**src/rtl/io_bus_master.sv**
```systemverilog
// CPU-side initiator for the memory-mapped IO bus: one load/store becomes a word-wide
// bus transaction; sub-word stores use read-modify-write, loads are extended.
module io_bus_master #(
  parameter int unsigned TIMEOUT = 255
) (
  input  logic        clk,
  input  logic        rst_n,
  input  logic        mem_req,
  input  logic        mem_we,
  input  logic [1:0]  mem_size,
  input  logic        mem_uns,
  input  logic [31:0] mem_addr,
  input  logic [31:0] mem_wdata,
  output logic [31:0] mem_rdata,
  output logic        mem_done,
  output logic        mem_err,
  output logic        busy,
  output logic [31:0] addr,
  output logic [31:0] dout,
  output logic        we,
  output logic        rreq,
  input  logic [31:0] di,
  input  logic        rdy,
  output logic [2:0]  dbg_state
);

  // Bus handshake: a strobe (rreq or we) is raised with addr/dout already stable and is
  // held until rdy is sampled high on a rising edge; that edge ends the phase and the
  // strobe is low the following cycle. rdy is ignored while no strobe is high.
  typedef enum logic [2:0] {
    S_IDLE   = 3'd0,
    S_RD     = 3'd1,
    S_WR     = 3'd2,
    S_RMW_RD = 3'd3,
    S_RMW_WR = 3'd4,
    S_DONE   = 3'd5
  } state_t;

  localparam logic [15:0] CNT_LAST = 16'(TIMEOUT - 1);

  state_t      state, state_n;
  logic [15:0] cnt, cnt_n;
  logic        gap, gap_n;
  logic [31:0] addr_n, dout_n, rdata_n;
  logic        we_n, rreq_n, done_n, err_n, accept;
  logic [1:0]  r_size, r_lane;
  logic        r_uns;
  logic [15:0] r_wdata;
  logic [31:0] merged, load_ext;
  logic [7:0]  lane_b;
  logic [15:0] lane_h;
  logic        misaligned, cnt_last;

  assign busy      = (state != S_IDLE);
  assign dbg_state = state;
  assign cnt_last  = (cnt == CNT_LAST);
  assign misaligned = ((mem_size == 2'b01) && mem_addr[0]) ||
                      (mem_size[1] && (mem_addr[1:0] != 2'b00));

  // Lane extraction and store merge, both little-endian (lane 0 = bits 7:0).
  always_comb begin
    case (r_lane)
      2'd0:    lane_b = di[7:0];
      2'd1:    lane_b = di[15:8];
      2'd2:    lane_b = di[23:16];
      default: lane_b = di[31:24];
    endcase
    lane_h = r_lane[1] ? di[31:16] : di[15:0];
    case (r_size)
      2'b00:   load_ext = {{24{lane_b[7] & ~r_uns}}, lane_b};
      2'b01:   load_ext = {{16{lane_h[15] & ~r_uns}}, lane_h};
      default: load_ext = di;
    endcase
    merged = di;
    if (r_size == 2'b00) begin
      case (r_lane)
        2'd0:    merged[7:0]   = r_wdata[7:0];
        2'd1:    merged[15:8]  = r_wdata[7:0];
        2'd2:    merged[23:16] = r_wdata[7:0];
        default: merged[31:24] = r_wdata[7:0];
      endcase
    end else if (r_lane[1]) begin
      merged[31:16] = r_wdata;
    end else begin
      merged[15:0] = r_wdata;
    end
  end

  always_comb begin
    state_n = state;
    cnt_n   = cnt;
    gap_n   = 1'b0;
    addr_n  = addr;
    dout_n  = dout;
    rdata_n = mem_rdata;
    we_n    = 1'b0;
    rreq_n  = 1'b0;
    done_n  = 1'b0;
    err_n   = 1'b0;
    accept  = 1'b0;
    case (state)
      S_IDLE: begin
        if (mem_req) begin
          accept = 1'b1;
          cnt_n  = 16'd0;
          addr_n = {mem_addr[31:2], 2'b00};
          if (misaligned) begin
            state_n = S_DONE;
            done_n  = 1'b1;
            err_n   = 1'b1;
          end else if (!mem_we) begin
            state_n = S_RD;
            rreq_n  = 1'b1;
          end else if (mem_size[1]) begin
            state_n = S_WR;
            we_n    = 1'b1;
            dout_n  = mem_wdata;
          end else begin
            state_n = S_RMW_RD;
            rreq_n  = 1'b1;
          end
        end
      end
      S_RD, S_RMW_RD: begin
        if (rdy) begin
          cnt_n = 16'd0;
          if (state == S_RD) begin
            rdata_n = load_ext;
            state_n = S_DONE;
            done_n  = 1'b1;
          end else begin
            dout_n  = merged;
            state_n = S_RMW_WR;
            gap_n   = 1'b1;
          end
        end else if (cnt_last) begin
          cnt_n   = 16'd0;
          state_n = S_DONE;
          done_n  = 1'b1;
          err_n   = 1'b1;
        end else begin
          rreq_n = 1'b1;
          cnt_n  = cnt + 16'd1;
        end
      end
      S_WR, S_RMW_WR: begin
        // First RMW_WR cycle is the idle turnaround between the read and write phases.
        if (gap) begin
          we_n = 1'b1;
        end else if (rdy) begin
          cnt_n   = 16'd0;
          state_n = S_DONE;
          done_n  = 1'b1;
        end else if (cnt_last) begin
          cnt_n   = 16'd0;
          state_n = S_DONE;
          done_n  = 1'b1;
          err_n   = 1'b1;
        end else begin
          we_n  = 1'b1;
          cnt_n = cnt + 16'd1;
        end
      end
      default: state_n = S_IDLE;
    endcase
  end

  always_ff @(posedge clk or negedge rst_n) begin
    if (!rst_n) begin
      state     <= S_IDLE;
      cnt       <= 16'd0;
      gap       <= 1'b0;
      addr      <= 32'd0;
      dout      <= 32'd0;
      mem_rdata <= 32'd0;
      we        <= 1'b0;
      rreq      <= 1'b0;
      mem_done  <= 1'b0;
      mem_err   <= 1'b0;
      r_size    <= 2'b00;
      r_lane    <= 2'b00;
      r_uns     <= 1'b0;
      r_wdata   <= 16'd0;
    end else begin
      state     <= state_n;
      cnt       <= cnt_n;
      gap       <= gap_n;
      addr      <= addr_n;
      dout      <= dout_n;
      mem_rdata <= rdata_n;
      we        <= we_n;
      rreq      <= rreq_n;
      mem_done  <= done_n;
      mem_err   <= err_n;
      if (accept) begin
        r_size  <= mem_size;
        r_lane  <= mem_addr[1:0];
        r_uns   <= mem_uns;
        r_wdata <= mem_wdata[15:0];
      end
    end
  end

endmodule

```
**config.mk**
```make
export PLATFORM = asap7
export DESIGN_NAME = io_bus_master
export DESIGN_NICKNAME = d
export VERILOG_FILES = /design/src/rtl/io_bus_master.sv
export SDC_FILE = /design/constraint.sdc
export NUM_CORES = 1
export LEC_CHECK = 0
export BUFFER_PORTS_ARGS = -buffer_cell BUFx2_ASAP7_75t_R
export CORE_UTILIZATION = 56
export CORNER = TC
export CTS_CLUSTER_DIAMETER = 20
export DETAILED_ROUTE_END_ITERATION = 10
export PLACE_DENSITY = 0.83
export SYNTH_ARGS = -nofsm -noshare
export SYNTH_HDL_FRONTEND = slang
export SYNTH_SLANG_ARGS = --single-unit
```
**constraint.sdc**
```tcl
# times in ps, capacitances in fF
create_clock -name clk -period 430 [get_ports clk]
set_clock_uncertainty 20 [all_clocks]
set_input_delay 64.5 -clock clk [delete_from_list [all_inputs] [get_ports clk]]
set_output_delay 64.5 -clock clk [all_outputs]
set_load 2 [all_outputs]
```
==> results of run 1 <==
## worst reg2reg max path: cells and delay by family (launching register included)
kind                   cells  stage delay [ps]
DFF                        1               75
AOI/OAI and AO/OA          2               68
buffers and inverters      1               34
and+or+nand+nor            3              140
## routing by layer
| layer | global-route usage | vias to the layer above |
|---|---|---|
| M3 | 0.266 | 975 |
| M1 | - | 3691 |
| M5 | 0.0366 | 0 |
| M2 | 0.298 | 5404 |
| M6 | 0 | 0 |
| M7 | 0 | - |
| M4 | 0.0453 | 134 |
## final timing paths
path	from	endpoint
min in group asynchronous	rst_n	cnt[9]
worst max-delay path	dbg_state[0]	busy
worst max register to register	dbg_state[1]	dout[15]
worst min register to register	mem_rdata[5]	mem_rdata[5]
worst min-delay path	mem_wdata[4]	r_wdata[4]
max in group asynchronous	rst_n	mem_rdata[17]
## what timing repair did
item	in CTS	in global routing
resized for setup	0	0
endpoints found under the hold margin	60	16
setup endpoints to repair	1	1
setup buffers	1	4
pin swaps	0	0
hold buffers	69	11
## cells by family (layout without fill, tap and decap cells)
kind of cell / count (synthesis) / count (layout) / synth area share
compound gates: 278 / 278 / 0.265
xor+xnor: 3 / 3 / 0.00403
buf+inv: 197 / 476 / 0.0944
flops: 139 / 139 / 0.442
other cells: 2 / 141 / 0.000734
simple gates: 258 / 258 / 0.194
## metrics by stage
step	total power [mW]	cell area [sq um]	hold slack [ps]	worst slack [ps]
floorplan	1.69	125	23.3	110
global placement	1.94	140	37.1	70.2
detailed placement	1.95	140	37.7	65.5
CTS	2.34	151	0.00702	7.44
global route	2.43	152	0.345	11.6
finish	2.35	152	2.90	20.6
## final cells by class
type                            count  area [sq um]  area share
Clock buffer                       21          4.02      0.0265
Clock inverter                     11          1.22     0.00807
Timing Repair Buffer              313          23.5       0.155
Tap cell                          106          3.09      0.0204
Inverter                          131          5.82      0.0383
Sequential cell                   139          52.7       0.347
Tie cell                          141          6.17      0.0406
Multi-Input combinational cell    539          55.2       0.364
## sequential cells by signal, summed over array words and instances (netlist names)
| name | flops |
|---|---|
| rreq | 1 |
| dbg_state | 3 |
| we | 1 |
| gap | 1 |
| addr | 30 |
| mem_err | 1 |
| r_uns | 1 |
| mem_rdata | 32 |
| r_lane | 2 |
| dout | 32 |
| cnt | 16 |
| r_size | 2 |
| mem_done | 1 |
| r_wdata | 16 |
## cell usage after synthesis (2+ instances only)
cell / number / area share
AND2x2: 55 / 0.040
AND3x1: 70 / 0.051
AND4x1: 5 / 0.0043
AO21x1: 113 / 0.083
AO21x2: 2 / 0.0017
AO221x1: 8 / 0.0098
AO32x1: 4 / 0.0039
AOI211x1: 3 / 0.0044
AOI22x1: 25 / 0.031
BUFx2: 55 / 0.034
BUFx3: 4 / 0.0029
BUFx4f: 2 / 0.0020
BUFx6f: 4 / 0.0049
DFFASRHQNx1: 139 / 0.44
INVx1: 128 / 0.047
INVx2: 2 / 0.00098
NAND2x1: 29 / 0.021
NAND3x1: 2 / 0.0027
NOR2x1: 20 / 0.015
OA211x2: 32 / 0.031
OA21x2: 13 / 0.011
OA222x2: 15 / 0.022
OA22x2: 2 / 0.0024
OA31x2: 2 / 0.0037
OAI21x1: 48 / 0.047
OAI22x1: 6 / 0.0073
OR2x2: 13 / 0.0095
OR3x1: 52 / 0.038
OR4x1: 5 / 0.0043
OR5x1: 4 / 0.0039
XOR2x2: 2 / 0.0027
## power groups by stage
stage | Sequential (mW) | Combinational [mW] | Clock, mW
after floorplan | 0.678 | 1.01 | 0
after global placement | 0.706 | 1.23 | 0
after detailed placement | 0.709 | 1.25 | 0
after CTS | 0.696 | 1.27 | 0.371
after global routing | 0.704 | 1.34 | 0.384
final | 0.696 | 1.29 | 0.372
==> results.yml, run 1 <==
status:
  status: "complete, no violations"
clock_tree:
  insertion_delay_ps: 85
  clock_path_buffers: 2
  cts_root_buffer: "BUFx4"
  htreeDepth: 4
  cts_made_buffers: 17
  cts_tree: "built"
  cts.sinks: 139
  clk_pin_slew_worst_paths_ps: 16
global_routing:
  grt_max_degree: 140
  grt.overflow.total: 0
  grt_pass1_vias: 9204
  track_usage: 0.132
  grt_pass1_wl_um: 4720
floorplan:
  fp-row-count: 53
  dieArea_sq_um: 275
  core_sq_um: 208
  die_h_um: 16.6
  die-width_um: 16.6
  start_util: 0.574
  io_pins: 208
yosys:
  netlist_area_sq_um: 119
  synth_seq_area_share: 0.442
  ys_seq_elements: 139
  synth_flop_cell: "DFFASRHQNx1"
  synth_cell_types: 44
  yosysWarnings: 1
  synth_cells: 877
  async_reset_ff_frac: 1.00
  synth_area_per_cell_sq_um: 0.136
sta:
  fin_crit_sh: 0.952
  relSlewSlack: 0.0122
  fmax_ghz: 2.44
  setup-violations-final: 0
  tightest_slew_ps: 316
  hold_violations: 0
  finalCriticalPeriod_ps: 409
  setup_tns_ps: 0
  rsz0062_at_grt: "no"
  report.final.slew_viol_count: 0
run:
  drv_cap: 0
final_layout:
  fillers: 1039
  final_common_cell: "BUFx2"
  fin_cells: 1401
  final_cell_mix: "BUFx2, DFFASRHQNx1, TIEHIx1"
  fin_nets: 1386
  drive_gt1_frac: 0.379
  area_growth_pct: 27.2
  final_core_utilization: 0.730
  diodes: 0
setup_path:
  cp.required_ps: 346
  rrSetupSlack_ps: 68
  crit_path_cell_trace: "AND3x1, BUFx3, INVx1, BUFx2"
  reg2reg_depth: 6
  path_buf_inv: 3
  cp_slowest_cell: "DFFASRHQNx1"
  max_stage_delay_ps: 82
  setup.worst_path.class: "register to output pin"
  cp_max_fo: 36
  crit_cells: 4
  cp-start-kind: "register"
  path_delay_family: "buffers and inverters"
  critPathCaptureType: "output pin"
  critPathArrivalTime_ps: 325
pwr:
  peakVddDrop_mv: 4.97
  combPwrFrac: 0.546
  power_density_mw_per_mm2: 15500
  p_seq_frac: 0.296
  p_sw_mw: 0.970
  power_frac_clock: 0.158
  p_int_mw: 1.38
  static-leakage-power_nw: 106
  sw_frac_of_total: 0.412
drt:
  vias_per_cell: 7.28
  routed_wl_um: 3050
  wire_per_inst_um: 2.18
  m2_length_um: 964
  top_layer: "M5"
  dr_wl_m4_um: 455
  first_pass_iters: 4
  via_count: 10200
  drc_errors: 0
  drt-initial-drc-count: 306
  drtAntennaViolNets: 0
  dr_wl_m3_um: 1510
placed_design:
  place.gp.congestion: 0.586
  hpwlAfterDp_um: 2210
  port-buffer-count: 205
  dp_cells: 1284
min_path:
  hold_path.class: "primary input to register"
  whs_path_depth: 3
Note: power is estimated with default switching activity, not from simulation.
==> run 2, diff against run 1 <==
Settings changed: PLACE_DENSITY 0.83 to default, PLACE_DENSITY_LB_ADDON from default to 0.05.
==> run 2 against run 1 <==
Sequential power is 0.9% lower. Largest power group unchanged. Critical path type unchanged. Flip-flop and latch count stayed put. Critical path depth is 1 higher. Utilization is 0.24 points higher. Highest routed layer unchanged.
==> results.yml, run 2 (synthesis gave the netlist of run 1 again) <==
final_layout:
  drive_gt1_frac: 0.385
  final_common_cell: "BUFx2"
  fillers: 1151
  final_cell_mix: "BUFx2, DFFASRHQNx1, TIEHIx1"
  final_core_utilization: 0.732
  diodes: 0
  area_growth_pct: 27.6
  reg.largest.list: "dout (32), mem_rdata (32), addr (30)"
  fin_nets: 1398
setup_path:
  rrSetupSlack_ps: 74
  reg2reg_from: "dbg_state[0]"
  cp_max_fo: 38
  path_common_cell: "BUFx3"
  critPathLaunch: "dbg_state[2]"
  reg2reg_depth: 6
  critPathCaptureType: "output pin"
  cp_slowest_cell: "BUFx3"
  setup.worst_path.class: "register to output pin"
  max_stage_delay_ps: 56
  crit_path_cell_trace: "BUFx3, AND3x1, BUFx3, INVx1, BUFx2"
  cp-start-kind: "register"
  critPathArrivalTime_ps: 324
  cp.required_ps: 346
clock_tree:
  cts_tree: "built"
  htreeDepth: 4
  clock_path_buffers: 2
  clk_pin_slew_worst_paths_ps: 17
  insertion_delay_ps: 87
  cts_root_buffer: "BUFx4"
  cts.sinks: 139
  cts_made_buffers: 17
run:
  drv_cap: 0
drt:
  wire_per_inst_um: 2.16
  drtAntennaViolNets: 0
  via_count: 10000
  vias_per_cell: 7.11
  routed_wl_um: 3060
  first_pass_iters: 4
  drt-initial-drc-count: 267
  drc_errors: 0
global_routing:
  grt_pass1_wl_um: 4720
  grt.overflow.total: 0
  grt_pass1_vias: 9180
  grt_max_degree: 52
  track_usage: 0.132
pwr:
  power_density_mw_per_mm2: 15300
  peakVddDrop_mv: 4.65
  static-leakage-power_nw: 106
status:
  status: "complete, no violations"
sta:
  hold_violations: 0
  relSlewSlack: 0.485
  finalWorstSetupSlack_ps: 21.6
  fmax_ghz: 2.45
  setup-violations-final: 0
  fin_crit_sh: 0.950
  report.final.slew_viol_count: 0
  setup_tns_ps: 0
  tightest_slew_ps: 165
  rsz0062_at_grt: "no"
  finalCriticalPeriod_ps: 408
placed_design:
  place.gp.congestion: 0.571
  hpwlAfterDp_um: 2200
  detailedPlace.worstSlack_ps: 78.7
  port-buffer-count: 205
floorplan:
  start_util: 0.574
  io_pins: 208
  die_h_um: 16.6
  dieArea_sq_um: 275
  core_sq_um: 208
  die-width_um: 16.6
  fp-row-count: 53
min_path:
  hold_path.class: "primary input to register"
  hold_start: "mem_wdata[29]"
  whs_path_depth: 4
run 2: cell count changes in the layout (fill, tap and decap cells not counted), sizes merged:
cell,before,now
BUF,334,343
INV,141,144
run 2: worst max-delay path, delay by kind of cell, from the launching register on:
family                 cells  cell delay, ps
and+or+nand+nor            1              42
DFF                        1              55
buffers and inverters      4             134
run 2: power breakdown:
part / internal [mW] / switching [mW]
Clock: 0.184 / 0.177
Combinational: 0.585 / 0.694
Sequential: 0.590 / 0.101
Total: 1.36 / 0.972
run 2: cell type report:
type,count,area [sq um],share of cell area
repair buffers,325,24.2,0.159
inverters,131,5.82,0.0382
well taps,106,3.09,0.0203
multi-input cells,539,55.2,0.363
flip-flops and latches,139,52.7,0.346
tie cells,141,6.17,0.0405
clock buffers,18,3.44,0.0226
clock inverters,14,1.60,0.0105
run 2: timing repair:
item	CTS	global route
gates resized for setup	0	0
setup buffers	0	2
setup endpoints to repair	0	1
hold buffers	77	15
hold endpoints to repair	118	15
run 2: path summary, 6_finish.rpt:
| path | to |
|---|---|
| setup / recovery | busy |
| hold / removal | dout[29] |
| setup reg to reg | dout[23] |
| hold reg to reg | mem_rdata[15] |
| max in group asynchronous | mem_rdata[4] |
| min in group asynchronous | cnt[11] |
run 2: stage by stage:
step                      std cells  instance area [sq um]  power, mW  hold slack (ps)
after detailed placement       1287                    140       1.95             37.2
after global placement         1287                    140       1.94             37.0
after floorplan                1016                    125       1.69             23.3
final                          1413                    152       2.33            0.697
after global routing           1413                    152       2.41            0.282
after CTS                      1396                    151       2.32            0.256
run 2: metal layers:
layer / GRT usage / vias to the layer above / wire [um]
M1: - / 3715 / -
M2: 0.306 / 5315 / 1010
M3: 0.260 / 896 / 1490
M4: 0.0474 / 123 / 450
M5: 0.0374 / 0 / 114
M6: 0 / 0 / 0
M7: 0 / - / 0
==> run 3, diff against run 2 <==
--- a/config.mk
+++ b/config.mk
@@ -13,2 +13,3 @@
 export PLACE_DENSITY_LB_ADDON = 0.05
+export SKIP_LAST_GASP = 1
 export SYNTH_ARGS = -nofsm -noshare
==> constraint.sdc (replaced) <==
# times in ps, capacitances in fF
create_clock -name clk -period 430 [get_ports clk]
set_clock_uncertainty 20 [all_clocks]
set_input_delay 21.5 -clock clk [delete_from_list [all_inputs] [get_ports clk]]
set_output_delay 21.5 -clock clk [all_outputs]
set_load 2 [all_outputs]
==> run 3 against run 2 <==
Hold slack lost 0.43 ps. Via count is 19% higher. Final cell count is 20% higher. Routed wire length grew 22%. Total power is 10% higher. Count of clock-buffer cells in the layout rose by 2. Worst setup slack better by 13 ps. Die area unchanged. Sequential share of layout area decreased by 4.2 points. Combinational power is 15% higher. Design area up 14%. Critical path type unchanged.
==> results.yml, run 3 (synthesis gave the netlist of run 1 again) <==
status:
  status: "complete, no violations"
setup_path:
  crit_path_cell_trace: "AND3x1, BUFx3, INVx1, BUFx2"
  path_buf_inv: 3
  critPathCaptureType: "output pin"
  setup.worst_path.class: "register to output pin"
  cp_slowest_cell: "DFFASRHQNx1"
  max_stage_delay_ps: 105
  cp.required_ps: 389
  rrSetupSlack_ps: 44
  cp_max_fo: 37
  reg2reg_depth: 7
  path_delay_family: "flip-flops"
  reg2reg_from: "dbg_state[2]"
  critPathArrivalTime_ps: 354
  reg2reg_to: "dout[20]"
  cp-start-kind: "register"
floorplan:
  io_pins: 208
  die-width_um: 16.6
  core_sq_um: 208
  die_h_um: 16.6
  fp-row-count: 53
  dieArea_sq_um: 275
  start_util: 0.574
clock_tree:
  insertion_delay_ps: 89
  cts_tree: "built"
  cts.sinks: 139
  clock_path_buffers: 2
  ctsResizeCount: 0
  htreeDepth: 4
  clk_pin_slew_worst_paths_ps: 16
  cts_made_buffers: 17
  cts_root_buffer: "BUFx4"
sta:
  finalCriticalPeriod_ps: 395
  rsz0062_at_grt: "no"
  relSlewSlack: 0.225
  hold_violations: 0
  finalWorstSetupSlack_ps: 34.6
  tightest_slew_ps: 248
  fmax_ghz: 2.53
  setup-violations-final: 0
  report.final.slew_viol_count: 0
  setup_tns_ps: 0
  fin_crit_sh: 0.919
drt:
  drt-initial-drc-count: 397
  first_pass_iters: 4
  drc_errors: 0
  drtAntennaViolNets: 0
  routed_wl_um: 3740
  via_count: 12000
  wire_per_inst_um: 2.21
  vias_per_cell: 7.07
global_routing:
  track_usage: 0.152
  grt_pass1_wl_um: 5380
  grt_max_degree: 53
  grt_pass1_vias: 10400
  grt.overflow.total: 0
placed_design:
  port-buffer-count: 205
  hpwlAfterDp_um: 2200
  detailedPlace.worstSlack_ps: 64.9
  place.gp.congestion: 0.580
final_layout:
  ff_latch_area_sq_um: 52.7
  multi_input_area_sq_um: 55.2
  area_growth_pct: 45.3
  final_cell_mix: "BUFx2, DFFASRHQNx1, TIEHIx1"
  final_common_cell: "BUFx2"
  reg.largest.list: "dout (32), mem_rdata (32), addr (30)"
  fin_nets: 1676
  fillers: 910
  drive_gt1_frac: 0.493
  diodes: 0
pwr:
  power_density_mw_per_mm2: 14800
  static-leakage-power_nw: 129
  peakVddDrop_mv: 5.35
min_path:
  min_delay_worst_endpoint: "mem_rdata[0]"
  hold_start: "di[16]"
  whs_path_depth: 6
  hold_path.class: "primary input to register"
run:
  drv_cap: 0
==> run 3: changes by cell type in the layout (fill, tap and decap cells not counted), sizes merged <==
cell     change
BUF        +280
CKINVDC      +2
INV          -4
==> run 3: worst max-delay path by stage <==
| stage | startpoint | endpoint | slack (ps) | cells past startpoint |
|---|---|---|---|---|
| floorplan | dbg_state[0] | mem_rdata[5] | 110 | 7 |
| global placement | dbg_state[2] | dout[23] | 71 | 5 |
| detailed placement | dbg_state[2] | cnt[12] | 65 | 5 |
| CTS | dbg_state[2] | busy | 41 | 4 |
| global route | dbg_state[2] | busy | 26 | 4 |
| finish | dbg_state[2] | busy | 35 | 4 |
==> run 3: layer usage <==
metal	GRT usage	wire, um	share of wire	vias to the layer above
M1	-	-	-	4271
M2	0.326	1080	0.29	6268
M4	0.0459	563	0.15	162
M5	0.0463	139	0.037	2
M6	0	0	0	2
M7	0	3	0.00080	-
M3	0.324	1940	0.52	1247
==> run 3: area by class of cell <==
cell class                 instances  area share
tie                              141      0.0356
inverter                         131      0.0336
tap                              106      0.0178
multi-input combinational        539       0.319
timing repair buffer             603       0.257
sequential                       139       0.304
clock buffer                      20      0.0228
clock inverter                    12      0.0108
==> run 3: worst register-to-register path, stage delays in order (launching register included) <==
cell         delay (ps)
DFFASRHQNx1         105
BUFx3                41
AND2x2               23
BUFx3                52
AND3x1               65
AO221x1              22
BUFx2                20
AO21x1               19
==> run 3: report_power, final <==
group	internal, mW	leakage (nW)	total (mW)	switching [mW]
Combinational	0.717	98.5	1.47	0.754
Clock	0.207	7.44	0.386	0.180
Sequential	0.590	23.2	0.709	0.119
==> run 3: through the flow <==
step	hold slack, ps	instances	area, sq um	utilization	total power, mW
floorplan	-19.7	1016	125	-	1.69
CTS	-40.9	1583	165	0.796	2.49
detailed placement	27.7	1285	140	0.674	1.95
global placement	27.9	1285	140	0.674	1.94
finish	0.270	1691	173	0.833	2.57
global route	-2.60	1691	173	0.833	2.64
==> run 3: what timing repair did <==
item	CTS	global route
setup buffers	0	0
hold buffers	266	108
endpoints found under the hold margin	182	64
